<file path="src/rtl/uart_pkg.sv">
// Shared encodings for the UART word-transmit arbiter: FSM states, mux select values, byte width.
// Constants and types only.
package uart_pkg;

    typedef enum logic [2:0] {
        IDLE  = 3'd0,
        LATCH = 3'd1,
        SEND  = 3'd2,
        WAIT  = 3'd3,
        ACK   = 3'd4
    } state_t;

    // Values match the external Mux_2in_1out select (A_TO_OUT / B_TO_OUT).
    localparam logic SEL_A = 1'b0;
    localparam logic SEL_B = 1'b1;

    localparam int BYTE_W = 8;

endpackage

</file>
<file path="src/rtl/rr_arbiter2.sv">
// Two-way round-robin grant: combinational grant from the requests, last_grant updated on demand.
// Zero-cycle grant; the caller decides when a grant is taken and when to advance priority.
module rr_arbiter2
    import uart_pkg::*;
(
    input  logic clk,
    input  logic rst,
    input  logic req_a,
    input  logic req_b,
    input  logic update,
    input  logic update_src,
    output logic grant_vld,
    output logic grant_src
);

    logic last_grant;

    // Reset to B so that A wins the first tie.
    always_ff @(posedge clk or negedge rst) begin
        if (!rst) begin
            last_grant <= SEL_B;
        end else if (update) begin
            last_grant <= update_src;
        end
    end

    always_comb begin
        grant_vld = req_a | req_b;
        grant_src = SEL_A;
        if (req_a && req_b) begin
            grant_src = ~last_grant;
        end else if (req_b) begin
            grant_src = SEL_B;
        end
    end

endmodule

</file>
<file path="src/rtl/uart_tx_arbiter.sv">
// Arbitrates two word sources onto one UART TX, latching the mux word and sending it LSB byte first.
// tx_start two edges after the grant edge; holds in SEND while tx_busy, waits for tx_done per byte.
module uart_tx_arbiter
    import uart_pkg::*;
#(
    parameter int LENGTH = 32
) (
    input  logic              clk,
    input  logic              rst,
    input  logic              req_a,
    input  logic              req_b,
    output logic              ack_a,
    output logic              ack_b,
    output logic              sel,
    input  logic [LENGTH-1:0] mux_q,
    output logic [7:0]        tx_data,
    output logic              tx_start,
    input  logic              tx_busy,
    input  logic              tx_done
);

    localparam int NBYTES = LENGTH / BYTE_W;
    localparam int CNT_W  = (NBYTES > 1) ? $clog2(NBYTES) : 1;
    localparam logic [CNT_W-1:0] LAST_BYTE = CNT_W'(NBYTES - 1);

    state_t              state;
    state_t              state_nxt;
    logic [CNT_W-1:0]    byte_cnt;
    logic [LENGTH-1:0]   word_reg;

    logic                arb_vld;
    logic                arb_src;
    logic                grant_take;
    logic                load_word;
    logic                send_byte;
    logic                next_byte;
    logic                ack_set;

    rr_arbiter2 u_arb (
        .clk        (clk),
        .rst        (rst),
        .req_a      (req_a),
        .req_b      (req_b),
        .update     (state == ACK),
        .update_src (sel),
        .grant_vld  (arb_vld),
        .grant_src  (arb_src)
    );

    always_ff @(posedge clk or negedge rst) begin
        if (!rst) begin
            state <= IDLE;
        end else begin
            state <= state_nxt;
        end
    end

    always_comb begin
        state_nxt  = state;
        grant_take = 1'b0;
        load_word  = 1'b0;
        send_byte  = 1'b0;
        next_byte  = 1'b0;
        ack_set    = 1'b0;
        case (state)
            IDLE: begin
                if (arb_vld) begin
                    grant_take = 1'b1;
                    state_nxt  = LATCH;
                end
            end
            LATCH: begin
                load_word = 1'b1;
                state_nxt = SEND;
            end
            SEND: begin
                if (!tx_busy) begin
                    send_byte = 1'b1;
                    state_nxt = WAIT;
                end
            end
            WAIT: begin
                if (tx_done) begin
                    if (byte_cnt == LAST_BYTE) begin
                        ack_set   = 1'b1;
                        state_nxt = ACK;
                    end else begin
                        next_byte = 1'b1;
                        state_nxt = SEND;
                    end
                end
            end
            ACK: begin
                state_nxt = IDLE;
            end
            default: begin
                state_nxt = IDLE;
            end
        endcase
    end

    // Ack is registered on entry to ACK so it is high during the ACK cycle itself;
    // a requester dropping its level in that cycle is not re-granted.
    always_ff @(posedge clk or negedge rst) begin
        if (!rst) begin
            sel      <= SEL_A;
            tx_data  <= 8'h00;
            tx_start <= 1'b0;
            ack_a    <= 1'b0;
            ack_b    <= 1'b0;
            byte_cnt <= '0;
            word_reg <= '0;
        end else begin
            tx_start <= send_byte;
            ack_a    <= ack_set && (sel == SEL_A);
            ack_b    <= ack_set && (sel == SEL_B);
            if (grant_take) begin
                sel <= arb_src;
            end
            if (load_word) begin
                word_reg <= mux_q;
                byte_cnt <= '0;
            end
            if (send_byte) begin
                tx_data <= word_reg[BYTE_W*byte_cnt +: BYTE_W];
            end
            if (next_byte) begin
                byte_cnt <= byte_cnt + CNT_W'(1);
            end
        end
    end

endmodule

</file>
<file path="config.mk">
export PLATFORM = asap7
export DESIGN_NAME = uart_tx_arbiter
export DESIGN_NICKNAME = d
export VERILOG_FILES = /design/src/rtl/uart_pkg.sv /design/src/rtl/rr_arbiter2.sv /design/src/rtl/uart_tx_arbiter.sv
export SDC_FILE = /design/constraint.sdc
export NUM_CORES = 1
export LEC_CHECK = 0
export BUFFER_PORTS_ARGS = -buffer_cell BUFx2_ASAP7_75t_R
export CORE_UTILIZATION = 30
export CORNER = BC
export CTS_BUF_LIST = BUFx2_ASAP7_75t_R
export DETAILED_ROUTE_END_ITERATION = 16
export PLACE_DENSITY = 0.55
export SLEW_MARGIN = 20
export SYNTH_ARGS = -nofsm -noshare
export SYNTH_HDL_FRONTEND = slang
export SYNTH_SLANG_ARGS = --single-unit
</file>
<file path="constraint.sdc">
# times in ps, capacitances in fF
create_clock -name clk -period 299 [get_ports clk]
set_input_delay 44.85 -clock clk [delete_from_list [all_inputs] [get_ports clk]]
set_output_delay 44.85 -clock clk [all_outputs]
set_load 2 [all_outputs]
</file>
==> out/qor.txt, run 1 <==
Status - finished clean
Setup_tns - 0 ps
Rows - 41
Detail Placement HPWL - 554 um
Worst skew pair latency - 44 ps
Die Ht - 13.4 um
CTS H-tree depth - 2
Final Hold Violating Endpoints - 0
Clock share of power - 9.4%
Worst Path Required - 339 ps
Switching share of power - 39.0%
Post-synthesis register bit count - 50
Hold Crit Class - input pin to register
First-pass GRT wire length - 1.27 mm
Hold_buf cts - 0
Post-cts gate resize count - 0
Top post-synthesis cells by area - DFFASRHQNx1 49%, AND4x1 9.4%, AO21x2 7.1%
CP endpoint kind - register
Unrepaired setup endpoints after global routing - no
# Post-CTS Setup Buffers - 0
Fmax - 5240 MHz
DR vias - 2661
Longest Clk Path Bufs - 2
Final #Nets - 391
Gate Count Post-Synth - 265
Pre-antenna DRT Iters - 3
Starting Density - 31.1%
Placed insts - 428
Clock Skew - 4.11 ps
Crit path DAT - 231 ps
Synth top cells by count - 50 x DFFASRHQNx1, 50 x INVx1, 36 x AND4x1
Asr flop ratio synth - 100%
Largest net degree at the start of global routing - 51
Power, Total - 1220 uW
Fin cells - 436
Root buf cell - BUFx2
Vias per cell - 6.10
Synth top area share - 48.6%
IO Port Bufs - 49
Power per Cell Area - 26700 nW/um^2
Vias in the first global route - 2515
Number of flip-flops under the largest register name - 32
Final Cycle Share - 63.8%
Warnings from Yosys - 1
Pleak - 0.0193 uW
Cell variety after synth - 27
Clock transition at the registers of the reported paths - 32 ps
Gr usage total - 5.56%
Critical path type - register to register
CTS sink cnt - 50
Share of layout cells above drive strength 1 - 36.2%
Syn_area_per_cell - 0.147 um^2
TritonCTS clock tree - built
Least-Margin Pin Slew - 188 ps
Core region area - 126 um^2
Yosys top cell by area - DFFASRHQNx1
Max VDD drop - 4.20 mV
CTS buffer count - 5
Startpoint types - register
Max-cap viol count - 0
IO Pins - 50
Post-Syn Area - 39.0 um^2
Iteration-0 DRC count of the detailed router - 43
Flop2flop setup slack - 108 ps
Share of power burned in registers - 39.7%
Synth Flop Type - DFFASRHQNx1
Setup WS pre-CTS - 109 ps
Relative slew slack - 41.1%
GRT overflow - 0
Final WL - 785 um
Global placement routability congestion - 0.550
Post-synthesis sequential area ratio - 48.6%
Post-route ant nets - 0
Final min period - 191 ps
Die W - 13.4 um
Comb power frac - 51.0%
Final max-slew violation count - 0
CP max FO - 33
Layout area overhead - 17.5%
ANT cells - 0
Die area - 180 um^2
DR WL/cell - 1.80 um
Final setup fails - 0
Post-route DRC - 0
Internal - 746 uW
PnR worst setup slack - 108 ps
Psw - 476 uW
==> worst max-delay path, cell delays in order (launching register included) <==
cell and delay, ps:
DFFASRHQNx1 47, BUFx3 30, INVx2 15, OR3x2 60
AO21x2 32
==> power by group through the flow <==
stage                     Combinational, uW  Sequential [uW]  Clock (uW)
final                                   623              485         114
after CTS                               627              485         117
after detailed placement                625              494           0
after floorplan                         605              466           0
after global routing                    656              492         123
after global placement                  620              493           0
==> kinds of logic (layout without fill, tap and decap cells) <==
family                 after synthesis  count (layout)  synth area share [%]
AO/OA/AOI/OAI                       72              72                  22.3
flip-flops                          50              50                  48.6
buffers and inverters               74             114                  11.8
other                                1              50                 0.112
AND/OR/NAND/NOR                     68              68                  17.2
==> metrics by stage <==
step	hold slack (ps)	instance area, um^2	util (%)
2_1_floorplan	19.1	41.2	-
3_3_place_gp	39.9	45.2	36.0
3_5_place_dp	39.5	45.2	36.0
4_1_cts	18.5	45.8	36.5
5_1_grt	17.4	45.8	36.5
6_report	19.5	45.8	36.5
==> cell type report <==
class / count / area (um^2)
Clock buffer: 6 / 0.437
Clock inverter: 2 / 0.160
Fill cell: 635 / 79.7
Inverter: 53 / 2.39
Multi-Input combinational cell: 140 / 15.4
Sequential cell: 50 / 19.0
Tap cell: 82 / 2.39
Tie cell: 50 / 2.19
Timing Repair Buffer: 53 / 3.92
==> routing by layer <==
metal	vias up	share of wire [%]	track usage, %	wire length (um)
M5	0	5.9	2.59	46
M1	1023	-	-	-
M2	1471	42	12.8	326
M3	128	45	10.4	354
M6	0	0	0	0
M7	-	0	0	0
M4	39	7.3	1.67	57
==> path summary, 6_finish.rpt <==
check | end | depth (start not counted) | startpoint
max in group asynchronous | u_arb.last_grant | 1 | rst
worst max-delay path | word_reg[0] | 4 | state[1]
worst min register to register | word_reg[21] | 1 | word_reg[21]
worst min-delay path | sel | 3 | req_a
worst max register to register | word_reg[0] | 4 | state[1]
min in group asynchronous | word_reg[23] | 1 | rst
==> cells in the final DEF (no fill, tap or decap) <==
cell / netlist / routed
INVx5: 0 / 1
NOR2x1: 1 / 1
TIEHIx1: 1 / 50
AND2x2: 2 / 2
AND3x2: 2 / 2
AND4x1: 36 / 36
BUFx2: 9 / 55
AO21x2: 27 / 27
OA31x2: 8 / 8
AO31x2: 2 / 2
AND3x1: 1 / 1
NAND2x2: 1 / 1
OR3x1: 2 / 2
NOR2x2: 1 / 1
AOI22x1: 1 / 1
NAND2x1: 20 / 20
OA21x2: 2 / 2
DFFASRHQNx1: 50 / 50
INVx1: 50 / 50
INVx3: 2 / 2
AND2x4: 1 / 1
BUFx3: 3 / 4
AO21x1: 12 / 12
AOI21x1: 3 / 3
OA211x2: 17 / 17
INVx2: 1 / 2
OR3x2: 1 / 1
Power figures use the tool's default switching activity.
==> run 2, diff against run 1 <==
- clock period: 299 -> 180 ps (I/O delays scaled with it)
==> out/qor.txt, run 2 (synthesized netlist as in run 1, its figures left out) <==
DR WL/cell - 1.83 um (+1.7%)
Pre-antenna DRT Iters - 2 (-1)
Worst r2r src - state[1]
Final Hold Violating Endpoints - 0 (unchanged)
Power per Cell Area - 44400 nW/um^2 (+67%)
Post-cts gate resize count - 0 (unchanged)
Post-route ant nets - 0 (unchanged)
Final Cycle Share - 92.8% (+29 points)
GRT overflow - 0 (unchanged)
Worst Path Required - 210 ps (-129 ps)
ANT cells - 0 (unchanged)
Share of layout cells above drive strength 1 - 38.6% (+2.4 points)
Least-Margin Pin Slew - 67.8 ps (-121 ps)
Final setup fails - 0 (unchanged)
Largest stage delay, worst path - 53 ps (-7 ps)
CP max FO - 34 (+3.0%)
Final #Nets - 405 (+3.6%)
Hold path depth - 3 (unchanged)
Rows - 41 (unchanged)
DR vias - 2748 (+3.3%)
Most common library cell in the layout ignoring fill and taps - BUFx2
Largest net degree at the start of global routing - 35 (-31%)
Post-route DRC - 0 (unchanged)
Root buf cell - BUFx2
Capturing point of the worst reg2reg path - sel
CP delay by family, top - flip-flops
CTS buffer count - 5 (unchanged)
Dpl cell area - 46.4 um^2 (+2.6%)
Clock transition at the registers of the reported paths - 34 ps (+2 ps)
Crit path DAT - 197 ps (-34 ps)
CP endpoint kind - register
Die W - 13.4 um (unchanged)
Max VDD drop - 11.2 mV (+170%)
CTS sink cnt - 50 (unchanged)
TritonCTS clock tree - built
Fmax - 5990 MHz (+14%)
Setup_tns - 0 ps (unchanged)
IO Port Bufs - 49 (unchanged)
Multi-input logic area - 15.4 um^2 (unchanged)
Final min period - 167 ps (-23.7 ps)
First-pass GRT wire length - 1.31 mm (+3.4%)
Worst path bufs/invs - 1 (-1)
Starting Density - 31.1% (unchanged)
Global placement routability congestion - 0.544 (-1.2%)
Wire length on M3 - 374 um (+5.6%)
Die Ht - 13.4 um (unchanged)
Worst Setup EP - sel
Reg2reg path depth - 4 (unchanged)
Detail Placement HPWL - 615 um (+11%)
Iteration-0 DRC count of the detailed router - 36 (-16%)
CTS H-tree depth - 2 (unchanged)
Wl on M2 - 356 um (+9.2%)
Worst skew pair latency - 43 ps (about the same)
Gr usage total - 5.77% (+0.20 points)
Die area - 180 um^2 (unchanged)
Register Area - 19.0 um^2 (unchanged)
Final max-slew violation count - 0 (unchanged)
Critical path type - register to register
Max-cap viol count - 0 (unchanged)
Vias in the first global route - 2596 (+3.2%)
Most frequent cells in the layout - 58 x BUFx2, 50 x INVx1, 50 x DFFASRHQNx1, 50 x TIEHIx1, 36 x AND4x1
Flop2flop setup slack - 13 ps (-95 ps)
Stages on worst setup path - 4 (unchanged)
Wire length on M4 - 58 um (+1.8%)
Hold Crit Class - input pin to register
Vias per cell - 6.11 (about the same)
Relative slew slack - 78.8% (+38 points)
Critical path, cell by cell - BUFx3 > AND3x1 > OA211x2 > AO21x1
Finished Cell Area - 47.3 um^2 (+3.2%)
Core region area - 126 um^2 (unchanged)
Number of flip-flops under the largest register name - 32 (unchanged)
IO Pins - 50 (unchanged)
Pleak - 0.0208 uW (+7.8%)
# fillers - 668 (+5.2%)
Startpoint types - register
Layout area overhead - 21.3%
Clock Skew - 3.79 ps (-0.313 ps)
Power, Total - 2100 uW (+72%)
Longest Clk Path Bufs - 2 (unchanged)
Unrepaired setup endpoints after global routing - no
Critical Path Source - state[1]
Final WL - 824 um (+5.0%)
Status - finished clean
Slowest stage cell, crit path - DFFASRHQNx1
==> run 2: changes by cell type in the layout (fill, tap and decap cells not counted), sizes merged <==
cell	previous run	this run
BUF	59	72
INV	55	56
==> run 2: metal layers <==
layer / GRT usage (%) / part of all wire [%]
M2: 13.9 / 43
M3: 10.9 / 45
M4: 1.29 / 7.0
M5: 2.24 / 4.1
M6: 0 / 0
M7: 0 / 0
==> run 2: layout make-up <==
class                   instances  area share (%)
clock buffers                   5           0.770
clock inverters                 3           0.524
inverters                      53            5.05
multi-input cells             140            32.5
flip-flops and latches         50            40.1
well taps                      82            5.05
tie cells                      50            4.62
repair buffers                 67            11.4
==> run 2: worst min path at each step <==
stage | endpoint | start | slack [ps]
final | word_reg[23] | mux_q[23] | 3
after global routing | word_reg[9] | mux_q[9] | 0.5
after CTS | sel | req_a | 1
after detailed placement | state[2] | rst | 32
after global placement | sel | rst | 32
after floorplan | u_arb.last_grant | rst | 1
==> run 2: power breakdown <==
part / internal, uW / leakage (uW) / switching (uW)
Combinational: 558 / 0.0147 / 570
Sequential: 676 / 0.00572 / 103
Clock: 49.4 / 0.000397 / 144
==> run 2: what timing repair did <==
action	4_1_cts	5_1_grt
setup buffers	0	0
hold buffers	2	2
hold endpoints to repair	7	2
==> run 2: per-stage QoR <==
stage	hold WS [ps]	utilization [%]	setup WS, ps	cells
final	2.98	37.7	13.0	450
after global placement	32.0	37.0	19.8	438
after floorplan	1.21	-	37.5	314
after CTS	1.07	37.6	12.1	448
after detailed placement	32.0	37.0	18.8	438
after global routing	0.465	37.7	8.10	450
==> run 2: worst reg2reg max path: cells and delay by family, from the launching register on <==
family                 cells  stage delay (ps)
flip-flops                 1               53
buffers and inverters      1               38
AND/OR/NAND/NOR            1               32
AO/OA/AOI/OAI              2               32
==> run 3, diff against run 2 <==
==> constraint.sdc (replaced) <==
# times in ps, capacitances in fF
create_clock -name clk -period 180 [get_ports clk]
set_input_delay 9 -clock clk [delete_from_list [all_inputs] [get_ports clk]]
set_output_delay 9 -clock clk [all_outputs]
set_load 2 [all_outputs]
==> out/qor.txt, run 3 (synthesized netlist as in run 1, its figures left out) <==
Status - finished clean
Fmax - 5950 MHz (-0.62%)
Worst Path Required - 210 ps (about the same)
Clock share of power - 9.0% (-0.2 points)
Global placement routability congestion - 0.545 (+0.29%)
DR WL/cell - 1.70 um (-7.3%)
Max VDD drop - 8.35 mV (-25%)
IO Pins - 50 (unchanged)
Critical path, cell by cell - BUFx3 > AND3x1 > OA211x2 > AO21x1
CTS buffer count - 5 (unchanged)
Longest Clk Path Bufs - 2 (unchanged)
Worst skew pair latency - 44 ps (about the same)
Vias per cell - 5.84 (-4.4%)
Multi-input logic area - 15.4 um^2 (unchanged)
Final hold slack - 4.91 ps (+1.93 ps)
Final Hold Violating Endpoints - 0 (unchanged)
Number of flip-flops under the largest register name - 32 (unchanged)
Slowest stage cell, crit path - DFFASRHQNx1
Post-route DRC - 0 (unchanged)
Power per Cell Area - 40900 nW/um^2 (-7.8%)
Clock Skew - 4.60 ps (+0.806 ps)
Post-route ant nets - 0 (unchanged)
Detail Placement HPWL - 625 um (+1.7%)
Psw - 831 uW (+1.6%)
IO Port Bufs - 49 (unchanged)
Internal - 1310 uW (+2.2%)
Startpoint types - register
Die W - 13.4 um (unchanged)
Final WL - 881 um (+6.9%)
TritonCTS clock tree - built
Vias in the first global route - 2849 (+9.7%)
Comb power frac - 54.6% (+0.9 points)
Final Cycle Share - 93.3% (+0.58 points)
# fillers - 666 (-0.30%)
Clock transition at the registers of the reported paths - 35 ps (about the same)
Least-Margin Pin Slew - 76.2 ps (+8.43 ps)
Register Area - 19.0 um^2 (unchanged)
Crit path DAT - 198 ps (about the same)
Dpl cell area - 46.3 um^2 (-0.19%)
Share of layout cells above drive strength 1 - 48.3% (+9.7 points)
CP max FO - 34 (unchanged)
Final max-slew violation count - 0 (unchanged)
CTS sink cnt - 50 (unchanged)
Max-cap viol count - 0 (unchanged)
CTS H-tree depth - 2 (unchanged)
Relative slew slack - 76.2% (-2.6 points)
Iteration-0 DRC count of the detailed router - 61 (+69%)
Switching share of power - 38.8% (-0.13 points)
Final setup fails - 0 (unchanged)
Pre-antenna DRT Iters - 4 (+2)
Largest net degree at the start of global routing - 35 (unchanged)
Unrepaired setup endpoints after global routing - no
DR vias - 3030 (+10%)
Final min period - 168 ps (+1.04 ps)
Critical path type - register to register
Placed insts - 437 (-0.23%)
Most frequent cells in the layout - 128 x BUFx2, 50 x INVx1, 50 x DFFASRHQNx1, 50 x TIEHIx1, 36 x AND4x1
Die Ht - 13.4 um (unchanged)
Largest stage delay, worst path - 54 ps (about the same)
Rows - 41 (unchanged)
Final #Nets - 474 (+17%)
Post-cts gate resize count - 0 (unchanged)
GRT overflow - 0 (unchanged)
Hold Crit Class - input pin to register
Die area - 180 um^2 (unchanged)
Finished Cell Area - 52.3 um^2 (+11%)
First-pass GRT wire length - 1.40 mm (+7.1%)
Most common library cell in the layout ignoring fill and taps - BUFx2
Starting Density - 31.1% (unchanged)
Gr usage total - 6.14% (+0.37 points)
Root buf cell - BUFx2
CP endpoint kind - register
Pleak - 0.0238 uW (+14%)
ANT cells - 0 (unchanged)
Final core utilization - 41.7% (+4.0 points)
Core region area - 126 um^2 (unchanged)
Share of power burned in registers - 36.3% (-0.8 points)
Fin cells - 519 (+15%)
Setup_tns - 0 ps (unchanged)
Layout area overhead - 34.1%
run 3: cell types whose count changed in the layout (fill, tap and decap cells not counted):
cell	change
INVx3	+1
BUFx2	+70
INVx4	-1
BUFx3	-1
run 3: per-stage QoR:
step / setup slack (ps) / power [uW]
global placement: 19.9 / 1910
global route: 7.58 / 2220
floorplan: 37.5 / 1780
CTS: 11.9 / 2150
detailed placement: 18.6 / 1920
finish: 12.0 / 2140
run 3: worst max-delay path, delay by kind of cell (launching register included):
| family | cells | cell delay, ps |
|---|---|---|
| and+or+nand+nor | 1 | 29 |
| DFF | 1 | 54 |
| AOI/OAI and AO/OA | 2 | 32 |
| buffers and inverters | 1 | 36 |
run 3: path summary, 6_finish.rpt:
kind | slack, ps | end | from | cells past startpoint
max | 12 | sel | state[1] | 4
min | 5 | byte_cnt[0] | tx_done | 5
max reg2reg | 12 | sel | state[1] | 4
min reg2reg | 41 | word_reg[6] | word_reg[6] | 1
max in group asynchronous | 123 | u_arb.last_grant | rst | 5
min in group asynchronous | 7 | word_reg[12] | rst | 5
run 3: final cells by class:
cell class              instances  share of cell area, %
clock inverters                 3                  0.446
well taps                      82                   4.57
clock buffers                   5                  0.697
tie cells                      50                   4.18
repair buffers                136                   19.9
inverters                      53                   4.57
flip-flops and latches         50                   36.2
multi-input cells             140                   29.4
run 3: timing repair:
action | 4_1_cts | 5_1_grt
hold buffers | 72 | 2
hold endpoints to repair | 58 | 2
setup buffers | 0 | 0
run 3: power by group through the flow:
| stage | logic (uW) | registers [uW] | clock network, uW |
|---|---|---|---|
| finish | 1170 | 778 | 194 |
| global route | 1230 | 790 | 206 |
| CTS | 1170 | 780 | 195 |
| detailed placement | 1130 | 793 | 0 |
| global placement | 1120 | 792 | 0 |
| floorplan | 1010 | 775 | 0 |
run 3: metal layers:
| layer | track usage (%) | wire length [um] | vias up |
|---|---|---|---|
| M1 | - | - | 1189 |
| M2 | 14.2 | 361 | 1668 |
| M3 | 12.2 | 428 | 144 |
| M4 | 1.58 | 58 | 29 |
| M5 | 2.00 | 33 | 0 |
| M6 | 0 | 0 | 0 |
| M7 | 0 | 0 | - |
